**config.mk**
```make
export PLATFORM = ihp-sg13g2
export DESIGN_NAME = data_mem_arbiter
export DESIGN_NICKNAME = d
export VERILOG_FILES = /design/src/rtl/data_mem_arbiter.sv
export SDC_FILE = /design/constraint.sdc
export NUM_CORES = 1
export LEC_CHECK = 0
export BUFFER_PORTS_ARGS = -buffer_cell sg13g2_buf_2
export CAP_MARGIN = 40
export CORE_ASPECT_RATIO = 1.2
export CORE_MARGIN = 24
export CORE_UTILIZATION = 39
export CTS_CLUSTER_DIAMETER = 120
export DETAILED_ROUTE_END_ITERATION = 10
export HOLD_SLACK_MARGIN = 0.05
export PLACE_DENSITY = 0.94
export SETUP_SLACK_MARGIN = 0.4
export SLEW_MARGIN = 15
export SYNTH_ARGS = -nofsm -noshare
export SYNTH_HDL_FRONTEND = slang
export SYNTH_SLANG_ARGS = --single-unit
```
**constraint.sdc**
```tcl
create_clock -name clk -period 1.6 [get_ports clk]
set_input_delay 0.32 -clock clk [delete_from_list [all_inputs] [get_ports clk]]
set_output_delay 0.32 -clock clk [all_outputs]
set_load 0.02 [all_outputs]
```
**src/rtl/data_mem_arbiter.sv**
```systemverilog
// Data memory arbiter: CPU MEM stage has combinational priority, debug port uses req/ack.
// Optional performance counters are enabled by defining ARB_PERF_CNT_EN.
module data_mem_arbiter #(
  parameter int ADDR_W       = 32,
  parameter int DATA_W       = 32,
  parameter int STARVE_LIMIT = 4
) (
  input  logic              clk,
  input  logic              rst,
  input  logic              cpu_req,
  input  logic              cpu_we,
  input  logic [ADDR_W-1:0] cpu_addr,
  input  logic [DATA_W-1:0] cpu_wdata,
  output logic [DATA_W-1:0] cpu_rdata,
  output logic              cpu_stall,
  input  logic              dbg_req,
  input  logic              dbg_we,
  input  logic [ADDR_W-1:0] dbg_addr,
  input  logic [DATA_W-1:0] dbg_wdata,
  output logic              dbg_ack,
  output logic [DATA_W-1:0] dbg_rdata,
  output logic [ADDR_W-1:0] mem_addr,
  output logic [DATA_W-1:0] mem_wdata,
  output logic              mem_we,
  input  logic [DATA_W-1:0] mem_rdata,
  output logic [31:0]       perf_stall_cnt,
  output logic [31:0]       perf_dbg_cnt
);

  typedef enum logic {IDLE, DONE} state_t;

  localparam logic [7:0] STARVE_MAX = 8'(STARVE_LIMIT);

  state_t     state;
  logic [7:0] wait_cnt;
  logic       grant_dbg;

  // Reset suppresses the grant so neither a debug write nor a stall can leak out during reset.
  assign grant_dbg = !rst && (state == IDLE) && dbg_req &&
                     (!cpu_req || (wait_cnt == STARVE_MAX));

  assign cpu_stall = grant_dbg && cpu_req;
  assign cpu_rdata = mem_rdata;

  always_comb begin
    mem_addr  = cpu_addr;
    mem_wdata = cpu_wdata;
    mem_we    = cpu_we && cpu_req;
    if (grant_dbg) begin
      mem_addr  = dbg_addr;
      mem_wdata = dbg_wdata;
      mem_we    = dbg_we;
    end
    if (rst) mem_we = 1'b0;
  end

  // NOTE: sequential state uses non-blocking assignments so every flop samples pre-edge values.
  always_ff @(posedge clk) begin
    if (rst) begin
      state     <= IDLE;
      wait_cnt  <= '0;
      dbg_ack   <= 1'b0;
      dbg_rdata <= '0;
    end else begin
      state   <= grant_dbg ? DONE : IDLE;
      dbg_ack <= grant_dbg;
      if (grant_dbg) dbg_rdata <= mem_rdata;
      if (state == IDLE) begin
        if (grant_dbg || !dbg_req) wait_cnt <= '0;
        else if (cpu_req)          wait_cnt <= wait_cnt + 8'd1;
      end
    end
  end

`ifdef ARB_PERF_CNT_EN
  logic [31:0] stall_cnt_q;
  logic [31:0] dbg_cnt_q;

  // Both counters saturate rather than wrap.
  always_ff @(posedge clk) begin
    if (rst) begin
      stall_cnt_q <= '0;
      dbg_cnt_q   <= '0;
    end else begin
      if (cpu_stall && (stall_cnt_q != 32'hFFFF_FFFF)) stall_cnt_q <= stall_cnt_q + 32'd1;
      if (grant_dbg && (dbg_cnt_q != 32'hFFFF_FFFF))   dbg_cnt_q   <= dbg_cnt_q + 32'd1;
    end
  end

  assign perf_stall_cnt = stall_cnt_q;
  assign perf_dbg_cnt   = dbg_cnt_q;
`else
  assign perf_stall_cnt = '0;
  assign perf_dbg_cnt   = '0;
`endif

endmodule

```
; Word level (Yosys, flattened, before mapping)
; Cells that the tools add are included.
[op_classes]
add_sub_neg = 1
n_eq_ne = 1
muxes = 7
n_bitwise = 1
reduce_logical = 12
[op_table]
columns = operator, n
row1 = $mux W32, 2
row2 = $mux W8, 2
row3 = $add A8 B1 Y8 const B, 1
row4 = $eq A8 B3 Y1 const B, 1
row5 = $logic_and A1 B1 Y1, 5
row6 = $logic_not A1 Y1, 3
row7 = $mux W1, 3
row8 = $logic_or A1 B1 Y1, 2
row9 = $reduce_and A2 Y1, 1
row10 = $reduce_bool A2 Y1, 1
row11 = $not A1 Y1, 1
[word_totals]
register_bits = 42
input_bits = 166
wordCells = 26

; Longest topological paths before layout
; Gate-level depths: netlist of the first run.
[logic_depth]
depth_word = 7
mapped_depth = 8
depth_no_buf = 4

; Worst setup path before layout of the first run
; OpenSTA, ideal clock, no wires.
[synth_timing]
path_type = register to output
from = register wait_cnt[3]
to = output mem_addr[23]
arrival_time_ns = 1.153
required_ns = 1.280
setup_slack_ns = 0.127
stages_incl_launch_ff = 8
path_buffers = 3
path_cell_list = dfrbpq_1 -> nor4_2 -> nand4_1 -> a21oi_2 -> buf_8 -> buf_16 -> buf_8 -> mux2_1
[synth_between]
elab_chain_len = 4
[synth_rtl]
columns = element, line
row1 = "start, declared", 35  ; logic [7:0] wait_cnt;
row2 = "start signal, assigned", 70  ; else if (cpu_req) wait_cnt <= wait_cnt + 8'd1;
row3 = $eq A8 B3 Y1, 40  ; (!cpu_req || (wait_cnt == STARVE_MAX));
row4 = $logic_or A1 B1 Y1, 40
row5 = $logic_and A1 B1 Y1, 39  ; assign grant_dbg = !rst && (state == IDLE) && dbg_req &&
row6 = $mux W32, 49  ; if (grant_dbg) begin
row7 = "end, declared", 22  ; output logic [ADDR_W-1:0] mem_addr,
; No other way between the ends.

; Worst setup path in the final report of the first run
[layout_timing]
from = register wait_cnt[4]
to = output mem_wdata[23]
[layout_between]
elab_chain_len = 4
[layout_rtl]
columns = element, line
row1 = $eq A8 B3 Y1, 40
row2 = $logic_or A1 B1 Y1, 40
row3 = $logic_and A1 B1 Y1, 39
row4 = $mux W32, 49
row5 = "end, declared", 23  ; output logic [DATA_W-1:0] mem_wdata,
; No other way between the ends.

==> flow_metrics.py, run 1 <==
metrics = {
    "run_status": {
        "status": "finished, violations left",
        "violations": "setup timing",
    },
    "placed_design": {
        "dp_hpwl_um": 20700,
        "place_area_um2": 8410,
        "portBuffers": 296,
        "globalplace.congestion": 0.665,
    },
    "global_routing": {
        "grt_usage": 0.112,
        "grt_pass1_wl_um": 32600,
        "grt_max_degree": 9,
        "overflow": 0,
        "grt_pass1_vias": 3404,
        "antenna_found_initial": 0,
    },
    "layout": {
        "antenna_cells": 0,
        "multi_input_area_um2": 2670,
        "syn2layout_area_growth_pct": 76.3,
        "nFillCells": 582,
        "final_area_um2": 9860,
        "seq_area_um2": 2010,
        "num-nets-final": 837,
        "drive_above_1_share": 0.586,
        "final_core_util": 0.704,
    },
    "timing": {
        "relSlewSlack": 0.924,
        "worst_pin_slew_ps": 191,
        "drv_fanout": 0,
        "finalSetupViolations": 66,
        "fin_crit_sh": 1.12,
        "rsz0062_at_grt": "yes",
        "layout_min_cycle_time_ps": 1790,
        "clock_skew_ps": 6.40,
        "fin_ws_ps": -189,
        "timing.fmax_ghz": 0.559,
        "finalMaxSlewViolations": 0,
        "final_hold_viol_count": 0,
    },
    "drt": {
        "route.detailed.drc": 0,
        "via_count": 3252,
        "wl_metal3_um": 11400,
        "wl_metal2_um": 12400,
        "drt-pass1-iter-count": 4,
        "wl_per_cell_um": 36.5,
        "dr_wl_metal4_um": 895,
        "drt-total-wl_um": 24700,
        "drtIter0Drc": 234,
        "drt-vias-per-instance": 4.81,
        "ant_nets": 0,
    },
    "critical_path": {
        "r2r_start": "wait_cnt[4]",
        "start_kind": "flop",
        "worstPathCellList": "nor4_2 > nand4_1 > a21oi_2 > buf_8 > buf_16 > mux2_2 > buf_8",
        "timing.rr.end": "dbg_rdata[7]",
        "critPathKind": "flop to output pin",
        "regToRegSetupSlack_ps": 80,
        "cp_slowest_cell": "nand4_1",
        "critPathCaptureType": "output pin",
        "worstPathArrival_ps": 1470,
        "reg2regPathDepth": 9,
        "cp_max_fo": 7,
        "cpPeakStageDelay_ps": 200,
        "critical_path_required_ps": 1280,
        "cp_common_cell": "buf_8",
    },
    "synth": {
        "synth_cells": 333,
        "synth.distinct_cells": 25,
        "synth_seq_area_share": 0.359,
        "ys_warn_count": 1,
        "avgSynthCellArea_um2": 16.8,
        "netlist_area_um2": 5590,
        "ys_seq_elements": 41,
        "ys.flop_type": "dfrbpq_1",
    },
    "cts": {
        "root_buffer": "buf_4",
        "htreeDepth": 3,
        "cts_buffer_depth": 2,
        "clock_latency_ps": 230,
        "cts.sink_count": 41,
        "cts_tree": "done",
        "cts_buffers": 9,
        "clk_pin_slew_ps": 50,
    },
    "run": {
        "maxCapViolations": 0,
    },
    "power_and_ir_drop": {
        "vdd_drop_max_mv": 2.81,
        "powerDensity_nw_per_um2": 290,
        "p_leak_uw": 0.376,
    },
    "floorplan": {
        "ios": 361,
        "rows": 34,
        "n_tap_cell": 0,
        "fp.dieH_um": 179,
        "start_util": 0.399,
        "fp.dieArea_um2": 28200,
        "core_um2": 14000,
        "die_x_um": 157,
    },
    "min_path": {
        "min-delay-start": "mem_rdata[19]",
        "holdPathEnd": "dbg_rdata[19]",
        "whs_path_depth": 2,
        "min_path_type": "primary input to flop",
    },
}
## layer usage
metal   track usage  vias up  part of all wire
Metal3        0.171      116              0.46
Metal2        0.282     1494              0.50
Metal1            -     1640                 -
Metal4      0.00784        2             0.036
Metal5            0        -           0.00077
## synthesized netlist by cell type, types with 2 or more instances
library cell,number,area share
nor2b_1,36,0.058
buf_8,10,0.042
dfrbpq_1,41,0.36
nand3b_1,2,0.0045
and2_1,5,0.0081
mux2_1,98,0.32
nand3_1,5,0.0081
nand4_1,5,0.0097
xor2_1,3,0.0078
nand2_1,2,0.0026
nor3_1,7,0.011
and4_1,2,0.0052
buf_1,101,0.13
inv_1,3,0.0029
nor2_1,3,0.0039
## worst max path at each step
| stage | slack (ps) | end | start |
|---|---|---|---|
| finish | -190 | mem_wdata[23] | wait_cnt[4] |
| global route | -300 | mem_wdata[20] | wait_cnt[4] |
| CTS | -220 | mem_addr[2] | wait_cnt[3] |
| detailed placement | -60 | mem_addr[12] | rst |
| global placement | -9 | mem_wdata[4] | rst |
| floorplan | 200 | mem_addr[23] | wait_cnt[6] |
## power by group
| part | switching [uW] | internal [uW] |
|---|---|---|
| clock network | 245 | 220 |
| logic | 427 | 516 |
| registers | 14.2 | 1440 |
| total | 686 | 2170 |
## stage by stage
stage / hold slack, ps / worst slack [ps] / TNS [ps] / std cells / power (uW)
floorplan: 322 / 201 / 0 / 436 / 1920
global placement: 356 / -8.88 / -107 / 654 / 2170
detailed placement: 356 / -64.8 / -917 / 654 / 2190
CTS: 277 / -222 / -13540 / 673 / 2830
global route: 264 / -299 / -17770 / 676 / 2960
finish: 289 / -189 / -10550 / 676 / 2860
## registers in the layout, summed over array words and instances, names as in the netlist
register and count:
wait_cnt 8, dbg_ack 1, dbg_rdata 32
## timing repair
action,in CTS,in global routing
pin swaps,3,3
hold buffers,0,0
setup buffers,3,3
setup endpoints to repair,98,105
resized for setup,103,9
## cell usage in the layout (no fill, tap or decap), types with 2 or more instances in the layout
cell / netlist / layout
buf_2: 0 / 235
buf_8: 10 / 67
mux2_2: 0 / 65
tielo: 1 / 64
tiehi: 1 / 41
dfrbpq_1: 41 / 38
nor2b_1: 36 / 36
mux2_1: 98 / 33
buf_1: 101 / 22
buf_4: 0 / 15
inv_1: 3 / 10
nor3_1: 7 / 7
buf_16: 1 / 6
nand4_1: 5 / 5
nand3_1: 5 / 5
and2_1: 5 / 4
xor2_1: 3 / 3
dfrbpq_2: 0 / 3
nor2_1: 3 / 2
nand2_1: 2 / 2
a21oi_2: 1 / 2
and4_1: 2 / 2
nand3b_1: 2 / 2
## cell families (layout without fill, tap and decap cells)
logic type,Yosys count,in the layout,share of synthesized area
buf+inv,115,355,0.184
simple gates,69,69,0.118
flops,41,41,0.359
mux,98,98,0.318
xor+xnor,4,4,0.0104
other cells,2,105,0.00259
compound gates,4,4,0.00778
## worst max-delay path: cells and delay by family, from the launching register on
kind	cells	cell delay, ps
DFF	1	190
AOI/OAI and AO/OA	1	180
muxes	1	190
buffers and inverters	3	330
and+or+nand+nor	2	340
## final cells by class
type                            count  area share
Timing Repair Buffer              336       0.429
Tie cell                          105      0.0773
Inverter                            3     0.00166
Clock buffer                        9      0.0132
Multi-Input combinational cell    175       0.271
Clock inverter                      7     0.00386
Sequential cell                    41       0.204
No activity file was read; power rests on OpenSTA's default activity.
==> run 2, diff against run 1 <==
--- a/config.mk
+++ b/config.mk
@@ -5,6 +5,7 @@
 export SDC_FILE = /design/constraint.sdc
 export NUM_CORES = 1
 export LEC_CHECK = 0
+export ABC_AREA = 1
 export BUFFER_PORTS_ARGS = -buffer_cell sg13g2_buf_2
 export CAP_MARGIN = 40
 export CORE_ASPECT_RATIO = 1.2
==> flow_metrics.py, run 2 <==
metrics = {
    "run_status": {
        "status": "finished, violations left",
        "violations": "setup timing",
    },
    "min_path": {
        "min_path_type": "primary input to flop",
    },
    "layout": {
        "syn2layout_area_growth_pct": 86.5,
        "largest_register_ffs": 32,
        "antenna_cells": 0,
        "largest_register": "dbg_rdata",
        "drive_above_1_share": 0.581,
        "reg_top3": "dbg_rdata (32), wait_cnt (8), dbg_ack (1)",
        "num-nets-final": 918,
        "nFillCells": 527,
        "mostFrequentLayoutCells": "buf_2, mux2_2, tielo",
        "final_common_cell": "buf_2",
        "final_core_util": 0.765,
    },
    "cts": {
        "cts.sink_count": 41,
        "root_buffer": "buf_4",
        "cts_buffers": 9,
        "clk_pin_slew_ps": 40,
        "htreeDepth": 3,
        "cts_hold_buf": 0,
        "clock_latency_ps": 220,
        "cts_tree": "done",
        "cts_buffer_depth": 2,
    },
    "synth": {
        "synth.distinct_cells": 24,
        "netlist_area_um2": 5570,
        "synth_top_area_frac": 0.360,
        "synth_top_cells_by_area": "dfrbpq_1, mux2_1, buf_1, a21oi_1, o21ai_1",
        "yosysMostFrequentCell": "buf_1",
        "avgSynthCellArea_um2": 14.2,
        "yosysTopAreaCell": "dfrbpq_1",
        "ys_warn_count": 1,
        "synth_common_cells": "buf_1, mux2_1, dfrbpq_1, inv_1, a21oi_1",
        "synth_cells": 393,
        "synth_seq_area_share": 0.360,
        "ys.flop_type": "dfrbpq_1",
        "ys_seq_elements": 41,
    },
    "placed_design": {
        "pre_cts_slack_ps": -60.7,
        "globalplace.congestion": 0.698,
        "dp_hpwl_um": 21400,
        "portBuffers": 296,
    },
    "power_and_ir_drop": {
        "powerDensity_nw_per_um2": 278,
        "p_leak_uw": 0.328,
        "vdd_drop_max_mv": 2.72,
    },
    "floorplan": {
        "fp.dieArea_um2": 28100,
        "n_tap_cell": 0,
        "rows": 33,
        "die_x_um": 157,
        "start_util": 0.410,
        "core_um2": 13600,
        "ios": 361,
        "fp.dieH_um": 179,
    },
    "timing": {
        "rsz0062_at_grt": "yes",
        "hold_ws_ps": 262,
        "drv_fanout": 0,
        "timing.fmax_ghz": 0.599,
        "fin_crit_sh": 1.04,
        "final_hold_viol_count": 0,
        "layout_min_cycle_time_ps": 1670,
        "finalSetupViolations": 37,
        "fin_ws_ps": -68.8,
        "clock_skew_ps": 5.82,
        "worst_pin_slew_ps": 234,
        "finalMaxSlewViolations": 0,
        "relSlewSlack": 0.907,
    },
    "drt": {
        "drt-total-wl_um": 28100,
        "drt-pass1-iter-count": 4,
        "route.detailed.drc": 0,
        "ant_nets": 0,
        "wl_metal2_um": 15600,
        "wl_per_cell_um": 37.1,
        "dr_wl_metal4_um": 1180,
        "via_count": 3883,
        "drt-vias-per-instance": 5.13,
        "wl_metal3_um": 11300,
        "drtIter0Drc": 426,
    },
    "critical_path": {
        "critPathKind": "flop to output pin",
        "cp_max_fo": 5,
        "worstPathArrival_ps": 1350,
        "start_kind": "flop",
        "critical_path_required_ps": 1280,
        "critPathCaptureType": "output pin",
    },
    "global_routing": {
        "grt_usage": 0.120,
        "grt_max_degree": 9,
        "antenna_found_initial": 0,
        "grt_pass1_vias": 3909,
        "overflow": 0,
        "grt_pass1_wl_um": 34900,
    },
    "run": {
        "maxCapViolations": 0,
    },
}
[run 2: changes by cell type after synthesis, moves of 4 or more]
cell,delta
buf_2,+6
inv_1,+37
a21oi_1,+38
and2_1,-4
mux2_1,-34
nor2_1,+13
nor2b_1,-33
nor3_1,-7
nand2_1,+14
o21ai_1,+33
buf_8,-4
[run 2: path summary, 6_finish.rpt]
kind	startpoint	end	slack, ps	cells past startpoint
worst min-delay path	mem_rdata[30]	dbg_rdata[30]	260	3
worst max-delay path	wait_cnt[3]	mem_wdata[31]	-70	10
worst min register to register	wait_cnt[5]	wait_cnt[5]	330	2
worst max register to register	wait_cnt[3]	dbg_rdata[20]	240	13
[run 2: power by group]
group	internal [uW]	switching (uW)	total, uW
clock network	220	237	457
logic	510	470	981
registers	1440	16.8	1450
[run 2: worst max-delay path, stage by stage (launching register included)]
cell and delay [ps]:
dfrbpq_2 200, nor2_2 70, nand2_2 60, nor2_2 70, nor2b_2 40, nor2b_2 120
buf_2 120, buf_8 80, buf_1 80, mux2_2 190, buf_8 90
[run 2: cell type report]
type                    count  area [um2]  share of cell area
flip-flops and latches     41        2020               0.195
repair buffers            359        4670               0.449
multi-input cells         193        2500               0.240
clock inverters             7        38.1             0.00367
tie cells                 105         762              0.0733
clock buffers               9         131              0.0126
inverters                  43         274              0.0264
[run 2: cell families (layout without fill, tap and decap cells)]
logic type             Yosys count  in the layout  synth area share
AND/OR/NAND/NOR                 55             55            0.0834
AO/OA/AOI/OAI                   73             73             0.119
flip-flops                      41             41             0.360
XOR/XNOR                         1              1           0.00261
multiplexers                    64             64             0.208
other                            2            105           0.00261
buffers and inverters          157            418             0.224
[run 2: metal layers]
layer   up-vias  GRT usage  part of all wire
Metal2     1870      0.311              0.56
Metal5        -          0                 0
Metal4        0    0.00309             0.042
Metal3      170      0.181              0.40
Metal1     1843          -                 -
[run 2: through the flow]
stage | setup TNS (ps) | total power, uW | instance area, um2 | std cells
4_1_cts | -3320 | 2800 | 9780 | 741
5_1_grt | -7000 | 2990 | 10400 | 757
3_3_place_gp | -567 | 2180 | 8620 | 713
3_5_place_dp | -1310 | 2190 | 8620 | 713
6_report | -1760 | 2890 | 10400 | 757
2_1_floorplan | 0 | 1900 | 6610 | 496
[run 2: what timing repair did]
item,CTS,global route
cloned,0,0
setup buffers,12,16
pin swaps,3,14
setup endpoints to repair,88,101
gates resized for setup,78,56
==> run 3, diff against run 2 <==
--- a/config.mk
+++ b/config.mk
@@ -5,10 +5,7 @@
 export SDC_FILE = /design/constraint.sdc
 export NUM_CORES = 1
 export LEC_CHECK = 0
-export ABC_AREA = 1
 export BUFFER_PORTS_ARGS = -buffer_cell sg13g2_buf_2
-export CAP_MARGIN = 40
-export CORE_ASPECT_RATIO = 1.2
 export CORE_MARGIN = 24
 export CORE_UTILIZATION = 39
 export CTS_CLUSTER_DIAMETER = 120
==> flow_metrics.py, run 3 (synthesis results as in run 1) <==
metrics = {
    "run_status": {
        "status": "finished, violations left",
        "violations": "setup timing",
    },
    "drt": {
        "ant_nets": 0,
        "via_count": 3340,
        "route.detailed.drc": 0,
        "drtIter0Drc": 204,
        "drt-pass1-iter-count": 4,
        "dr_wl_metal4_um": 901,
        "wl_metal3_um": 12600,
        "drt-vias-per-instance": 4.94,
        "drt-total-wl_um": 26300,
        "wl_per_cell_um": 39.0,
        "wl_metal2_um": 12800,
    },
    "layout": {
        "drive_above_1_share": 0.587,
        "num-nets-final": 837,
        "reg_top3": "dbg_rdata (32), wait_cnt (8), dbg_ack (1)",
        "seq_area_um2": 2020,
        "stdcell_count": 676,
        "final_common_cell": "buf_2",
        "largest_register_ffs": 32,
        "mostFrequentLayoutCells": "buf_2, mux2_2, tielo",
        "multi_input_area_um2": 2670,
        "nFillCells": 640,
        "final_core_util": 0.672,
        "antenna_cells": 0,
        "syn2layout_area_growth_pct": 68.2,
        "largest_register": "dbg_rdata",
    },
    "power_and_ir_drop": {
        "powerDensity_nw_per_um2": 298,
        "vdd_drop_max_mv": 4.13,
        "p_leak_uw": 0.384,
    },
    "timing": {
        "finalSetupViolations": 63,
        "fin_crit_sh": 1.08,
        "finalMaxSlewViolations": 0,
        "rsz0062_at_grt": "yes",
        "timing.fmax_ghz": 0.580,
        "fin_ws_ps": -125,
        "relSlewSlack": 0.931,
        "setup_tns_ps": -5880,
        "final_hold_viol_count": 0,
        "drv_fanout": 0,
        "worst_pin_slew_ps": 173,
        "layout_min_cycle_time_ps": 1720,
        "hold_ws_ps": 288,
        "clock_skew_ps": 8.13,
    },
    "global_routing": {
        "grt_usage": 0.119,
        "antenna_found_initial": 0,
        "grt_pass1_wl_um": 34800,
        "overflow": 0,
        "grt_max_degree": 9,
        "grt_pass1_vias": 3529,
    },
    "floorplan": {
        "ios": 361,
        "fp.dieH_um": 168,
        "die_x_um": 168,
        "n_tap_cell": 0,
        "core_um2": 14000,
        "fp.dieArea_um2": 28100,
        "start_util": 0.399,
        "rows": 31,
    },
    "critical_path": {
        "worstPathArrival_ps": 1400,
        "start_kind": "flop",
        "cp_max_fo": 8,
        "critPathKind": "flop to output pin",
        "critPathCaptureType": "output pin",
        "critical_path_required_ps": 1280,
    },
    "placed_design": {
        "dp_hpwl_um": 21800,
        "globalplace.congestion": 0.784,
        "dp.cells": 652,
        "portBuffers": 296,
    },
    "cts": {
        "cts_hold_buf": 0,
        "clk_pin_slew_ps": 50,
        "root_buffer": "buf_4",
        "cts_buffers": 9,
        "cts_tree": "done",
        "clock_latency_ps": 230,
        "htreeDepth": 3,
        "cts_buffer_depth": 2,
        "cts.sink_count": 41,
    },
    "run": {
        "maxCapViolations": 0,
    },
    "min_path": {
        "min_path_type": "primary input to flop",
    },
}
[run 3: changes by cell type in the layout (fill, tap and decap cells not counted), moves of 7 or more]
cell     previous run  this run
inv_1              47        10
a21oi_1            35         0
nor2b_1             2        36
mux2_1              0        33
o21ai_1            34         1
buf_8              57        33
buf_4              19        36
buf_16             16         4
nand2_2            11         0
nor2_2             10         1
buf_1              29        22
nor2_1              9         2
nor3_1              0         7
[run 3: metrics by stage]
| stage | power (uW) | worst slack, ps | area [um2] |
|---|---|---|---|
| 3_5_place_dp | 2210 | 11.6 | 8500 |
| 3_3_place_gp | 2190 | 44.3 | 8500 |
| 5_1_grt | 2900 | -251 | 9410 |
| 6_report | 2800 | -125 | 9410 |
| 4_1_cts | 2770 | -147 | 9310 |
| 2_1_floorplan | 1920 | 201 | 6490 |
[run 3: per-layer routing]
metal,vias up,part of all wire,track usage
Metal3,127,0.48,0.200
Metal1,1640,-,-
Metal2,1569,0.48,0.275
Metal4,4,0.034,0.00602
Metal5,-,0.0021,0.00112
[run 3: worst max-delay path: stages, from the launching register on]
cell and delay [ps]:
dfrbpq_2 210, nor4_2 120, nand4_1 170, a21oi_2 120, buf_8 110, buf_16 80, buf_1 80, mux2_2 190
buf_8 90
[run 3: final timing paths]
path / to / depth (start not counted) / startpoint / slack [ps]
hold reg to reg: wait_cnt[1] / 3 / dbg_ack / 370
setup / recovery: mem_addr[13] / 8 / wait_cnt[5] / -120
hold / removal: dbg_rdata[14] / 2 / mem_rdata[14] / 290
setup reg to reg: dbg_rdata[8] / 8 / wait_cnt[5] / 160
[run 3: where the power goes]
| group | switching, uW | internal (uW) | total, uW |
|---|---|---|---|
| sequential | 14.5 | 1440 | 1450 |
| clock | 249 | 220 | 469 |
| combinational | 428 | 453 | 881 |
[run 3: area by class of cell]
type / count / share of cell area
Timing Repair Buffer: 336 / 0.402
Tie cell: 105 / 0.0810
Clock buffer: 9 / 0.0139
Sequential cell: 41 / 0.214
Multi-Input combinational cell: 175 / 0.284
Clock inverter: 7 / 0.00405
Inverter: 3 / 0.00174
[run 3: repair_timing]
item                                    in CTS  in global routing
pin swaps                                    1                  2
setup buffers                                5                  3
endpoints found under the setup margin      95                 98
gates resized for setup                     66                  6
